### src/rtl/pool_tile_ctrl_pkg.sv
// Shared definitions for the pooling tile controller: FSM encoding and data geometry.
package pool_tile_ctrl_pkg;

  localparam int WORD_W     = 16;
  localparam int TILE_WORDS = 100;

  typedef enum logic [1:0] {
    ST_IDLE   = 2'd0,
    ST_LAUNCH = 2'd1,
    ST_RUN    = 2'd2,
    ST_DONE   = 2'd3
  } state_t;

endpackage

### src/rtl/pool_tile_ctrl_addr_fifo.sv
// Small address FIFO between the pooling address generator and the memory read port.
module pool_addr_fifo
  import pool_tile_ctrl_pkg::*;
#(
  parameter int DEPTH = 4,
  parameter int W     = WORD_W,
  localparam int AW   = (DEPTH > 1) ? $clog2(DEPTH) : 1,
  localparam int CW   = $clog2(DEPTH + 1)
) (
  input  logic          clk,
  input  logic          rst,
  input  logic          push,
  input  logic          pop,
  input  logic [W-1:0]  din,
  output logic [W-1:0]  dout,
  output logic [CW-1:0] count,
  output logic          full,
  output logic          empty
);

  logic [W-1:0]  mem [DEPTH];
  logic [AW-1:0] wr_ptr;
  logic [AW-1:0] rd_ptr;
  logic          do_push;
  logic          do_pop;

  assign full    = (count == CW'(DEPTH));
  assign empty   = (count == '0);
  assign do_push = push && !full;
  assign do_pop  = pop && !empty;
  assign dout    = mem[rd_ptr];

  // Storage is reset too so the read port shows zero straight out of reset.
  always_ff @(posedge clk) begin
    if (rst) begin
      for (int i = 0; i < DEPTH; i++) mem[i] <= '0;
      wr_ptr <= '0;
      rd_ptr <= '0;
      count  <= '0;
    end else begin
      if (do_push) begin
        mem[wr_ptr] <= din;
        wr_ptr      <= (wr_ptr == AW'(DEPTH - 1)) ? '0 : wr_ptr + 1'b1;
      end
      if (do_pop) rd_ptr <= (rd_ptr == AW'(DEPTH - 1)) ? '0 : rd_ptr + 1'b1;
      case ({do_push, do_pop})
        2'b10:   count <= count + 1'b1;
        2'b01:   count <= count - 1'b1;
        default: count <= count;
      endcase
    end
  end

endmodule

### src/rtl/pool_tile_ctrl.sv
// Sequences tiled max-pooling: drives the address generator, issues single-outstanding
// reads through a small address FIFO, and reduces each WIN-word window to its unsigned max.
module pool_tile_ctrl
  import pool_tile_ctrl_pkg::*;
#(
  parameter int WIN           = 4,
  parameter int OUTS_PER_TILE = TILE_WORDS / WIN,
  parameter int FIFO_DEPTH    = 4
) (
  input  logic              clk,
  input  logic              rst,
  input  logic              start,
  input  logic [7:0]        num_tiles,
  output logic              busy,
  output logic              done,
  output logic              ag_rst,
  output logic              ag_en,
  input  logic [WORD_W-1:0] ag_addr,
  input  logic              ag_valid,
  output logic              mem_req,
  output logic [WORD_W-1:0] mem_addr,
  input  logic              mem_gnt,
  input  logic [WORD_W-1:0] mem_rdata,
  input  logic              mem_rvalid,
  output logic [WORD_W-1:0] out_data,
  output logic              out_valid,
  input  logic              out_ready,
  output logic              error
);

  localparam int CW = $clog2(FIFO_DEPTH + 1);
  localparam logic [CW-1:0]     EN_LIM     = CW'(FIFO_DEPTH - 2);
  localparam logic [WORD_W-1:0] TILE_ADDRS = WORD_W'(WIN * OUTS_PER_TILE);
  localparam logic [WORD_W-1:0] LAST_OUT   = WORD_W'(OUTS_PER_TILE - 1);
  localparam logic [WORD_W-1:0] LAST_WORD  = WORD_W'(WIN - 1);

  state_t            state, state_nxt;
  logic [7:0]        num_q;
  logic [WORD_W-1:0] tile_cnt, addr_cnt, out_cnt, word_cnt;
  logic [WORD_W-1:0] acc, win_max;
  logic              outstanding, req_hold;

  logic [CW-1:0]     fifo_count;
  logic              fifo_full, fifo_empty, fifo_push, fifo_pop;

  logic accept, rd_ok, tile_end, job_end;

  assign fifo_push = ag_valid && (state == ST_RUN);
  assign fifo_pop  = mem_req && mem_gnt;
  assign accept    = out_valid && out_ready;
  assign rd_ok     = mem_rvalid && outstanding;
  assign tile_end  = accept && (out_cnt == LAST_OUT);
  assign job_end   = tile_end && ((tile_cnt + 16'd1) == {8'd0, num_q});
  assign win_max   = (word_cnt == '0 || mem_rdata > acc) ? mem_rdata : acc;

  pool_addr_fifo #(
    .DEPTH (FIFO_DEPTH),
    .W     (WORD_W)
  ) u_fifo (
    .clk   (clk),
    .rst   (rst),
    .push  (fifo_push),
    .pop   (fifo_pop),
    .din   (ag_addr),
    .dout  (mem_addr),
    .count (fifo_count),
    .full  (fifo_full),
    .empty (fifo_empty)
  );

  always_ff @(posedge clk) begin
    if (rst) state <= ST_IDLE;
    else     state <= state_nxt;
  end

  always_comb begin
    state_nxt = state;
    case (state)
      ST_IDLE:   if (start) state_nxt = (num_tiles == 8'd0) ? ST_DONE : ST_LAUNCH;
      ST_LAUNCH: state_nxt = ST_RUN;
      ST_RUN:    if (job_end) state_nxt = ST_DONE;
      ST_DONE:   state_nxt = ST_IDLE;
      default:   state_nxt = ST_IDLE;
    endcase
  end

  // A request that was not granted is held so address and strobe stay put until taken.
  always_comb begin
    busy    = 1'b0;
    done    = 1'b0;
    ag_rst  = 1'b0;
    ag_en   = 1'b0;
    mem_req = 1'b0;
    case (state)
      ST_LAUNCH: begin
        busy   = 1'b1;
        ag_rst = 1'b1;
      end
      ST_RUN: begin
        busy    = 1'b1;
        ag_en   = (fifo_count <= EN_LIM) && (addr_cnt < TILE_ADDRS);
        mem_req = req_hold ||
                  (!fifo_empty && (!outstanding || mem_rvalid) && (!out_valid || out_ready));
      end
      ST_DONE: done = 1'b1;
      default: ;
    endcase
  end

  always_ff @(posedge clk) begin
    if (rst) begin
      num_q       <= '0;
      tile_cnt    <= '0;
      addr_cnt    <= '0;
      out_cnt     <= '0;
      word_cnt    <= '0;
      acc         <= '0;
      outstanding <= 1'b0;
      req_hold    <= 1'b0;
      out_valid   <= 1'b0;
      out_data    <= '0;
      error       <= 1'b0;
    end else begin
      if (state == ST_IDLE && start) num_q <= num_tiles;

      if (state == ST_IDLE) begin
        tile_cnt <= '0;
        addr_cnt <= '0;
        out_cnt  <= '0;
      end else begin
        if (tile_end) begin
          tile_cnt <= tile_cnt + 16'd1;
          addr_cnt <= '0;
        end else if (fifo_push) begin
          addr_cnt <= addr_cnt + 16'd1;
        end
        if (accept) out_cnt <= (out_cnt == LAST_OUT) ? '0 : out_cnt + 16'd1;
      end

      if (mem_req && mem_gnt) outstanding <= 1'b1;
      else if (mem_rvalid)    outstanding <= 1'b0;
      req_hold <= mem_req && !mem_gnt;

      if ((mem_rvalid && !outstanding) || (ag_valid && fifo_full)) error <= 1'b1;

      if (rd_ok) begin
        acc      <= win_max;
        word_cnt <= (word_cnt == LAST_WORD) ? '0 : word_cnt + 16'd1;
      end

      if (rd_ok && word_cnt == LAST_WORD) begin
        out_valid <= 1'b1;
        out_data  <= win_max;
      end else if (accept) begin
        out_valid <= 1'b0;
      end
    end
  end

endmodule

### config.mk
export PLATFORM = ihp-sg13g2
export DESIGN_NAME = pool_tile_ctrl
export DESIGN_NICKNAME = d
export VERILOG_FILES = /design/src/rtl/pool_tile_ctrl_pkg.sv /design/src/rtl/pool_tile_ctrl_addr_fifo.sv /design/src/rtl/pool_tile_ctrl.sv
export SDC_FILE = /design/constraint.sdc
export NUM_CORES = 1
export LEC_CHECK = 0
export BUFFER_PORTS_ARGS = -buffer_cell sg13g2_buf_1
export CAP_MARGIN = 10
export CORE_UTILIZATION = 53
export DETAILED_ROUTE_END_ITERATION = 7
export GPL_ROUTABILITY_DRIVEN = 0
export GPL_TIMING_DRIVEN = 0
export PLACE_DENSITY = 0.87
export SLEW_MARGIN = 20
export SYNTH_ARGS = -nofsm -noshare
export SYNTH_HDL_FRONTEND = slang
export SYNTH_HIERARCHICAL = 1
export SYNTH_SLANG_ARGS = --single-unit
### constraint.sdc
create_clock -name clk -period 1.4 [get_ports clk]
set_input_delay 0.14 -clock clk [delete_from_list [all_inputs] [get_ports clk]]
set_output_delay 0.14 -clock clk [all_outputs]
set_load 0.01 [all_outputs]
==> flow_metrics.env, run 1 <==
export IMPL_synth_main_ff_cell="dfrbpq_1"
export IMPL_syn_to_final_growth_pct=39.4
export IMPL_grt_pass1_wl_mm=62.9
export IMPL_grt_overflow=0
export IMPL_clk_pin_slew_ns=0.03
export IMPL_post_route_util_pct=74.8
export IMPL_syn_mean_instance_area_um2=17.4
export IMPL_fin_nets=1584
export IMPL_max_freq_mhz=612
export IMPL_fin_setup_tns_ns=-11.49
export IMPL_post_route_period_util_pct=117
export IMPL_grt_pass1_vias=9058
export IMPL_drv_fanout=1
export IMPL_end_kind="register"
export IMPL_ys_ff_latch=183
export IMPL_crit_fanout=3
export IMPL_firstDrtPassIters=5
export IMPL_hold_slack_ns=0.0764
export IMPL_cp_required_ns=1.66
export IMPL_p_leak_nw=751
export IMPL_h_tree_depth=5
export IMPL_syn_area_mm2=0.0178
export IMPL_dpl_cell_area_mm2=0.0201
export IMPL_row_count=48
export IMPL_grt_use_total_pct=11.4
export IMPL_cts_tree="done"
export IMPL_ys_seq_area_share_pct=50.4
export IMPL_worstPathArrival_ns=1.89
export IMPL_dieArea_mm2=0.0476
export IMPL_stdcell_area_mm2=0.0248
export IMPL_drt_vias_per_instance=6.56
export IMPL_drv_slew=0
export IMPL_cts_sinks=183
export IMPL_violations="fanout limit, setup timing"
export IMPL_fp_dieH_um=218
export IMPL_maxSlewHeadroom_pct=88.5
export IMPL_synth_warnings=4
export IMPL_cts_buffers=49
export IMPL_reg2regPathDepth=10
export IMPL_yosysTopAreaCell="dfrbpq_1"
export IMPL_cts_max_path_buffers=3
export IMPL_antenna_cells=0
export IMPL_port_buffers=85
export IMPL_wl_metal3_mm=18.1
export IMPL_core_area_mm2=0.0331
export IMPL_antenna_found_initial=0
export IMPL_wl_per_cell_um=32.3
export IMPL_metal2Wirelength_mm=24.8
export IMPL_yosysMostFrequentCell="dfrbpq_1"
export IMPL_fin_crit_ns=1.63
export IMPL_finalHoldViolations=0
export IMPL_final_layout_size_suffix_gt1_share_pct=20.1
export IMPL_synthesis_instances=1019
export IMPL_hp_class="primary input to register"
export IMPL_tightest_slew_ns=0.288
export IMPL_vias=10100
export IMPL_hold_depth=3
export IMPL_ant_nets=0
export IMPL_vdd_drop_max_v=0.00863
export IMPL_critical_path_class="register to register"
export IMPL_setup_violations=109
export IMPL_start_util_pct=53.7
export IMPL_synth_top_cell_area_share_pct=50.4
export IMPL_status="complete, but fails checks"
export IMPL_rsz0062_at_grt="true"
export IMPL_grt_max_degree=17
export IMPL_synth_area_leaders="dfrbpq_1 (50%), mux2_1 (5.3%), nor2_1 (4.9%)"
export IMPL_skew_ns=0.0126
export IMPL_drcViolationCount=0
export IMPL_power_density_mw_per_mm2=523
export IMPL_n_fill_cell=1155
export IMPL_start_kind="register"
export IMPL_finalWorstSetupSlack_ns=-0.234
export IMPL_wl_metal4_mm=6.72
export IMPL_maxCapViolCount=0
export IMPL_root_buffer="buf_8"
export IMPL_drtIter0Drc=1070
export IMPL_synth_top_cells_by_count="dfrbpq_1 (183), nor2_1 (121), nand2_1 (116), a21oi_1 (75), nor2b_1 (70)"
export IMPL_die_w_um=218
export IMPL_synth_distinct_cells=39
export IMPL_boundaryPins=86
export IMPL_wl_mm=49.8
export IMPL_tap_cells=0
export IMPL_insertion_delay_ns=0.39
export IMPL_dp_hpwl_mm=25.4
## worst paths after layout
| path | from | end | slack (ns) |
|---|---|---|---|
| worst min register to register | u_fifo/mem[1][10] | u_fifo/mem[1][10] | 0.29 |
| worst max-delay path | acc[12] | acc[5] | -0.23 |
| worst min-delay path | mem_rdata[0] | acc[0] | 0.08 |
| worst max register to register | acc[12] | acc[5] | -0.23 |
## worst max-delay path, stage by stage, from the launching register on
cell and delay (ns):
dfrbpq_2 0.19, xnor2_1 0.09, nand3_1 0.16, nor4_2 0.14, nand3_1 0.19, a21o_2 0.23
a21oi_2 0.10, buf_8 0.10, buf_16 0.07, buf_1 0.08, mux2_1 0.16
## metal layers
metal	global-route usage (%)	part of all wire [%]	vias to the layer above
Metal1	-	-	4490
Metal2	30.6	50	4771
Metal3	15.4	36	843
Metal4	1.32	13	21
Metal5	0	0.25	-
## through the flow
stage / std cells / power (W) / setup slack [ns]
after global routing: 1544 / 0.0132 / -0.272
after CTS: 1489 / 0.0127 / -0.0739
after detailed placement: 1333 / 0.00759 / -0.818
after global placement: 1285 / 0.00756 / -0.291
after floorplan: 1200 / 0.00744 / -0.00799
final: 1544 / 0.0130 / -0.234
## report_power, final
| part | switching [W] | internal [W] | total, W |
|---|---|---|---|
| clock | 0.00182 | 0.00341 | 0.00524 |
| combinational | 0.000346 | 0.000226 | 0.000572 |
| sequential | 0.0000214 | 0.00713 | 0.00715 |
| total | 0.00219 | 0.0108 | 0.0130 |
## final cells by class
class | instances | area, um2 | area share (%)
multi-input combinational | 740 | 8690 | 35.1
clock inverter | 9 | 49.0 | 0.198
clock buffer | 49 | 1500 | 6.07
inverter | 28 | 154 | 0.623
tie | 183 | 1330 | 5.36
sequential | 183 | 9020 | 36.4
buffer | 46 | 646 | 2.61
timing repair buffer | 306 | 3380 | 13.6
## repair_timing
item / 4_1_cts / 5_1_grt
hold buffers: 25 / 0
setup buffers: 93 / 75
setup endpoints to repair: 154 / 140
hold endpoints to repair: 57 / 0
cloned: 0 / 0
gates resized for setup: 158 / 161
pin swaps: 34 / 77
## layout by cell type, fill, tap and decap left out, types with 25 or more instances in the layout
cell type / synthesis / routed
a21oi_1: 75 / 37
a21oi_2: 0 / 38
buf_1: 49 / 230
buf_16: 1 / 28
buf_2: 8 / 34
buf_8: 6 / 72
dfrbpq_1: 183 / 153
dfrbpq_2: 0 / 30
dlygate4sd3_1: 0 / 25
inv_1: 28 / 36
mux2_1: 52 / 52
nand2_1: 116 / 83
nand2_2: 0 / 33
nand2b_1: 38 / 37
nor2_1: 121 / 112
nor2b_1: 70 / 67
nor4_2: 2 / 26
tiehi: 2 / 183
xnor2_1: 42 / 42
xor2_1: 40 / 40
## kinds of logic after synthesis
group	synth area share (%)
XOR/XNOR	6.70
flip-flops	50.4
AO/OA/AOI/OAI	5.42
multiplexers	8.85
buffers and inverters	4.48
other	0.0817
AND/OR/NAND/NOR	24.0
## state kept, by name (all words and copies together) (netlist names), 2 cells and up, named ones only
register and count:
u_fifo/rd_ptr 2, u_fifo/mem 64, addr_cnt 16, state 2, out_data 16, out_cnt 16
num_q 8, tile_cnt 16, acc 16, u_fifo/wr_ptr 2, word_cnt 16, u_fifo/count 3
Power figures use the tool's default switching activity.
==> run 2: changes to the inputs <==
- ABC_AREA: unset -> 1
- CORE_UTILIZATION: 53 -> 50
- PLACE_DENSITY: 0.87 -> 0.83
==> flow_metrics.env, run 2 <==
export IMPL_syn_mean_instance_area_um2=14.7
export IMPL_fp_dieH_um=221
export IMPL_status="complete, but fails checks"
export IMPL_maxCapViolCount=0
export IMPL_maxSlewHeadroom_pct=87.9
export IMPL_antenna_cells=0
export IMPL_finalWorstSetupSlack_ns=-0.268
export IMPL_vdd_drop_max_v=0.0230
export IMPL_fin_setup_tns_ns=-9.56
export IMPL_hp_class="primary input to register"
export IMPL_synth_top_cell_area_share_pct=51.9
export IMPL_p_leak_nw=808
export IMPL_syn_area_mm2=0.0173
export IMPL_ys_seq_area_share_pct=51.9
export IMPL_layout_common_cells="buf_1 (233), tiehi (183), inv_1 (175)"
export IMPL_wl_per_cell_um=25.6
export IMPL_firstDrtPassIters=5
export IMPL_skew_ns=0.0109
export IMPL_die_w_um=221
export IMPL_grt_max_degree=17
export IMPL_drtIter0Drc=923
export IMPL_dieArea_mm2=0.0488
export IMPL_crit_family="simple AND/OR/NAND/NOR gates"
export IMPL_syn_to_final_growth_pct=38.9
export IMPL_regMostFlops="u_fifo/mem"
export IMPL_worstPathArrival_ns=1.91
export IMPL_cpPeakStageDelay_ns=0.20
export IMPL_dp_hpwl_mm=25.5
export IMPL_max_freq_mhz=600
export IMPL_start_util_pct=51.4
export IMPL_critical_path_class="register to register"
export IMPL_ys_ff_latch=183
export IMPL_wl_metal4_mm=4.78
export IMPL_drv_slew=0
export IMPL_p_total_w=0.0130
export IMPL_drcViolationCount=0
export IMPL_insertion_delay_ns=0.38
export IMPL_cts_max_path_buffers=3
export IMPL_end_kind="register"
export IMPL_post_route_period_util_pct=119
export IMPL_start_kind="register"
export IMPL_drt_vias_per_instance=5.90
export IMPL_violations="fanout limit, setup timing"
export IMPL_cts_buffers=49
export IMPL_synth_main_ff_cell="dfrbpq_1"
export IMPL_ant_nets=0
export IMPL_yosysTopAreaCell="dfrbpq_1"
export IMPL_grt_pass1_vias=9252
export IMPL_root_buffer="buf_8"
export IMPL_hold_slack_ns=0.0451
export IMPL_metal2Wirelength_mm=22.3
export IMPL_core_area_mm2=0.0336
export IMPL_fin_nets=1750
export IMPL_dpl_worst_slack_ns=-0.491
export IMPL_fin_crit_ns=1.67
export IMPL_tap_cells=0
export IMPL_wl_metal3_mm=16.7
export IMPL_antenna_found_initial=0
export IMPL_synth_warnings=4
export IMPL_crit_chain="inv_4 -> nand2_2 -> o21ai_1 -> nor4_2 -> nand3_1 -> nor4_2 -> nand3b_1 -> nand2_2 -> nand2_2 -> buf_8 -> buf_16 -> nand2_2 -> nand2_2 -> a21oi_2"
export IMPL_cp_required_ns=1.64
export IMPL_finalHoldViolations=0
export IMPL_crit_top_cell="nand2_2"
export IMPL_grt_overflow=0
export IMPL_setup_violations=74
export IMPL_crit_slowest_cell="dfrbpq_2"
export IMPL_vias=10100
export IMPL_synth_top_cells_by_count="inv_1 (187), dfrbpq_1 (183), nand2_1 (178), o21ai_1 (128), nor2_1 (94)"
export IMPL_final_layout_size_suffix_gt1_share_pct=22.3
export IMPL_synthesis_instances=1172
export IMPL_crit_fanout=8
export IMPL_row_count=48
export IMPL_h_tree_depth=5
export IMPL_wl_mm=43.8
export IMPL_cts_tree="done"
export IMPL_synth_distinct_cells=32
export IMPL_grt_use_total_pct=10.6
export IMPL_port_buffers=85
export IMPL_dp_cells=1476
export IMPL_largest_register_ff_count=64
export IMPL_grt_pass1_wl_mm=60.7
export IMPL_drv_fanout=1
export IMPL_clk_pin_slew_ns=0.03
export IMPL_crit_buf_inv=3
export IMPL_tightest_slew_ns=0.303
export IMPL_final_cells=1710
export IMPL_cts_sinks=183
export IMPL_power_density_mw_per_mm2=542
export IMPL_yosysMostFrequentCell="inv_1"
export IMPL_final_common_cell="buf_1"
export IMPL_rsz0062_at_grt="true"
export IMPL_synth_area_leaders="dfrbpq_1 (52%), nand2_1 (7.5%), o21ai_1 (6.7%)"
export IMPL_boundaryPins=86
-- run 2: cell count changes after synthesis, sizes merged, moves of 25 or more --
cell / previous run / this run
inv: 28 / 188
o21ai: 16 / 128
nand2: 116 / 221
nor2b: 70 / 10
mux2: 53 / 0
nor3: 24 / 70
xor2: 40 / 1
nand2b: 39 / 14
xnor2: 42 / 17
-- run 2: area by class of cell --
type / count / area [um2]
Clock buffer: 49 / 1500
Clock inverter: 9 / 49.0
Fill cell: 1357 / 9640
Multi-Input combinational cell: 753 / 7420
Tie cell: 183 / 1330
Sequential cell: 183 / 9000
Buffer: 41 / 579
Timing Repair Buffer: 304 / 3020
Inverter: 188 / 1080
-- run 2: power breakdown --
group | total [W] | switching [W] | internal [W]
Combinational | 0.000656 | 0.000398 | 0.000257
Sequential | 0.00718 | 0.0000273 | 0.00716
Clock | 0.00515 | 0.00174 | 0.00341
-- run 2: kinds of logic (layout without fill, tap and decap cells) --
family | after synthesis | after routing | share of synthesized area [%]
xor gates and xnor gates | 18 | 18 | 1.51
AOI/OAI and AO/OA | 246 | 246 | 13.3
and+or+nand+nor | 489 | 489 | 24.5
other | 2 | 183 | 0.0841
buffers and inverters | 234 | 591 | 8.66
DFF | 183 | 183 | 51.9
-- run 2: worst min-delay path, stage by stage --
cell     delay, ns
buf_1         0.07
a22oi_1       0.09
a21oi_1       0.07
-- run 2: timing repair --
action	CTS	global route
setup endpoints to repair	127	171
gates resized for setup	148	159
hold buffers	23	2
pin swaps	62	75
setup buffers	148	70
hold endpoints to repair	60	2
-- run 2: final timing paths --
check             slack [ns]      endpoint  depth (start not counted)    startpoint
setup / recovery       -0.27   out_data[1]                         14       acc[15]
hold / removal          0.05         error                          3      ag_valid
setup reg to reg       -0.27   out_data[1]                         14       acc[15]
hold reg to reg         0.29  word_cnt[15]                          1  word_cnt[15]
-- run 2: metal layers --
| metal | track usage [%] | vias up | share of wire (%) |
|---|---|---|---|
| Metal1 | - | 4839 | - |
| Metal2 | 27.8 | 4594 | 51 |
| Metal3 | 15.4 | 662 | 38 |
| Metal4 | 0.496 | 2 | 11 |
| Metal5 | 0 | - | 0.043 |
-- run 2: stage by stage --
stage	cell area (um2)	utilization, %
detailed placement	19500	58.0
floorplan	18600	-
global route	24000	71.3
CTS	23000	68.5
finish	24000	71.3
global placement	19200	57.1
==> run 3: changes to the inputs <==
- PLACE_DENSITY: 0.83 -> 0.81
- clock period: 1.4 -> 1.55 ns (I/O delays scaled with it)
==> flow_metrics.env, run 3 (synthesized netlist as in run 2, its figures left out) <==
export IMPL_start_kind="register"
export IMPL_vdd_drop_max_v=0.0128
export IMPL_cts_max_path_buffers=3
export IMPL_clkPwrFrac_pct=39.5
export IMPL_r2r_end="out_data[13]"
export IMPL_p_int_w=0.00973
export IMPL_fin_nets=1711
export IMPL_drcViolationCount=0
export IMPL_rsz0062_at_grt="true"
export IMPL_final_layout_size_suffix_gt1_share_pct=17.6
export IMPL_tightest_slew_ns=0.278
export IMPL_hold_depth=3
export IMPL_port_buffers=85
export IMPL_final_cells=1671
export IMPL_fin_crit_ns=1.78
export IMPL_antenna_found_initial=0
export IMPL_switching_power_w=0.00186
export IMPL_drv_fanout=1
export IMPL_hp_class="primary input to register"
export IMPL_dp_cells=1476
export IMPL_h_tree_depth=5
export IMPL_drv_slew=0
export IMPL_p_comb_share_pct=4.5
export IMPL_tap_cells=0
export IMPL_maxCapViolCount=0
export IMPL_cts_buffers=49
export IMPL_crit_chain="inv_4 -> nand2_2 -> o21ai_1 -> nor4_2 -> nand3_1 -> nor4_2 -> nand3b_1 -> nand2_2 -> buf_2 -> buf_8 -> buf_16 -> nand3_1 -> nand2_2 -> a21oi_2"
export IMPL_reg2regPathDepth=14
export IMPL_critical_path_class="register to register"
export IMPL_dp_hpwl_mm=25.2
export IMPL_grt_pass1_wl_mm=56.2
export IMPL_cts_tree="done"
export IMPL_status="complete, but fails checks"
export IMPL_antenna_cells=0
export IMPL_maxSlewHeadroom_pct=88.9
export IMPL_post_route_period_util_pct=115
export IMPL_regMostFlops="u_fifo/mem"
export IMPL_switching_share_pct=16.0
export IMPL_r2r_slack_ns=-0.23
export IMPL_root_buffer="buf_8"
export IMPL_vias=9370
export IMPL_max_freq_mhz=562
export IMPL_hp_start="num_tiles[0]"
export IMPL_wl_metal4_mm=2.92
export IMPL_worstPathArrival_ns=2.03
export IMPL_final_common_cell="buf_1"
export IMPL_end_kind="register"
export IMPL_grt_use_total_pct=9.77
export IMPL_grt_pass1_vias=8812
export IMPL_p_seq_share_pct=56.0
export IMPL_wl_mm=38.5
export IMPL_hold_slack_ns=0.0208
export IMPL_die_w_um=221
export IMPL_insertion_delay_ns=0.38
export IMPL_crit_slowest_cell="nor4_2"
export IMPL_cp_required_ns=1.80
export IMPL_violations="fanout limit, setup timing"
export IMPL_regArea_mm2=0.00899
export IMPL_cts_sinks=183
export IMPL_dieArea_mm2=0.0488
export IMPL_stdcell_area_mm2=0.0230
export IMPL_metal2Wirelength_mm=20.0
export IMPL_row_count=48
export IMPL_clk_pin_slew_ns=0.03
export IMPL_skew_ns=0.0202
export IMPL_wl_metal3_mm=15.5
export IMPL_boundaryPins=86
export IMPL_cpPeakStageDelay_ns=0.22
export IMPL_syn_to_final_growth_pct=33.1
export IMPL_start_util_pct=51.4
export IMPL_n_fill_cell=1542
export IMPL_p_leak_nw=820
export IMPL_multiInputGateArea_mm2=0.00723
export IMPL_drt_vias_per_instance=5.61
export IMPL_ant_nets=0
export IMPL_fp_dieH_um=221
export IMPL_firstDrtPassIters=7
export IMPL_power_density_mw_per_mm2=504
export IMPL_crit_top_cell="nand2_2"
export IMPL_drtIter0Drc=658
export IMPL_wl_per_cell_um=23.0
export IMPL_layout_common_cells="buf_1 (229), inv_1 (185), tiehi (183)"
export IMPL_whs_endpoint="num_q[0]"
export IMPL_grt_max_degree=17
export IMPL_grt_overflow=0
export IMPL_core_area_mm2=0.0336
export IMPL_dpl_cell_area_mm2=0.0195
export IMPL_crit_fanout=8
export IMPL_largest_register_ff_count=64
export IMPL_finalHoldViolations=0
export IMPL_finalWorstSetupSlack_ns=-0.228
export IMPL_reg2reg_from="acc[15]"
export IMPL_setup_violations=45
## run 3: cell types whose count changed in the layout (fill, tap and decap cells not counted), sizes merged
| cell | before | now |
|---|---|---|
| buf | 369 | 331 |
| dlygate4sd3 | 25 | 24 |
## run 3: power groups by stage
| stage | sequential (W) | combinational [W] | clock (W) |
|---|---|---|---|
| after global routing | 0.00649 | 0.000577 | 0.00484 |
| after CTS | 0.00648 | 0.000450 | 0.00463 |
| after detailed placement | 0.00654 | 0.000393 | 0 |
| final | 0.00649 | 0.000520 | 0.00458 |
| after floorplan | 0.00654 | 0.000249 | 0 |
| after global placement | 0.00654 | 0.000371 | 0 |
## run 3: cell type report
cell class,instances,share of cell area (%)
tie,183,5.78
sequential,183,39.1
clock buffer,49,6.54
inverter,188,4.56
clock inverter,9,0.213
multi-input combinational,753,31.5
timing repair buffer,264,10.3
buffer,42,2.00
## run 3: worst max-delay path by stage
stage,start,end,slack [ns],cells after the start
final,acc[15],out_data[13],-0.23,14
after global routing,acc[15],acc[1],-0.33,14
after floorplan,state[1],addr_cnt[13],0.02,15
after global placement,mem_rdata[14],out_data[12],-0.20,13
after CTS,tile_cnt[0],state[0],-0.13,12
after detailed placement,mem_rdata[14],out_data[12],-0.37,15
## run 3: layer usage
layer / part of all wire [%] / GRT usage [%] / up-vias
Metal4: 7.6 / 0.397 / 4
Metal2: 52 / 25.0 / 4183
Metal1: - / - / 4744
Metal5: 0.12 / 0 / -
Metal3: 40 / 14.7 / 439
## run 3: timing repair
item,in CTS,in global routing
setup buffers,65,69
setup endpoints to repair,98,128
gates resized for setup,56,120
pin swaps,33,64
hold buffers,22,2
hold endpoints to repair,59,2
## run 3: critical path, delay by kind of cell, from the launching register on
family / cells / cell delay [ns]
AND/OR/NAND/NOR: 8 / 1.03
buffers and inverters: 4 / 0.28
flip-flops: 1 / 0.20
AO/OA/AOI/OAI: 2 / 0.15
## run 3: stage by stage
step / setup TNS [ns] / worst slack [ns] / utilization (%) / total power, W
final: -6.65 / -0.228 / 68.4 / 0.0116
after global routing: -12.46 / -0.331 / 68.4 / 0.0119
after CTS: -0.676 / -0.131 / 65.6 / 0.0116
after detailed placement: -14.02 / -0.370 / 57.9 / 0.00693
after global placement: -5.75 / -0.198 / 57.1 / 0.00691
after floorplan: 0 / 0.0158 / - / 0.00678
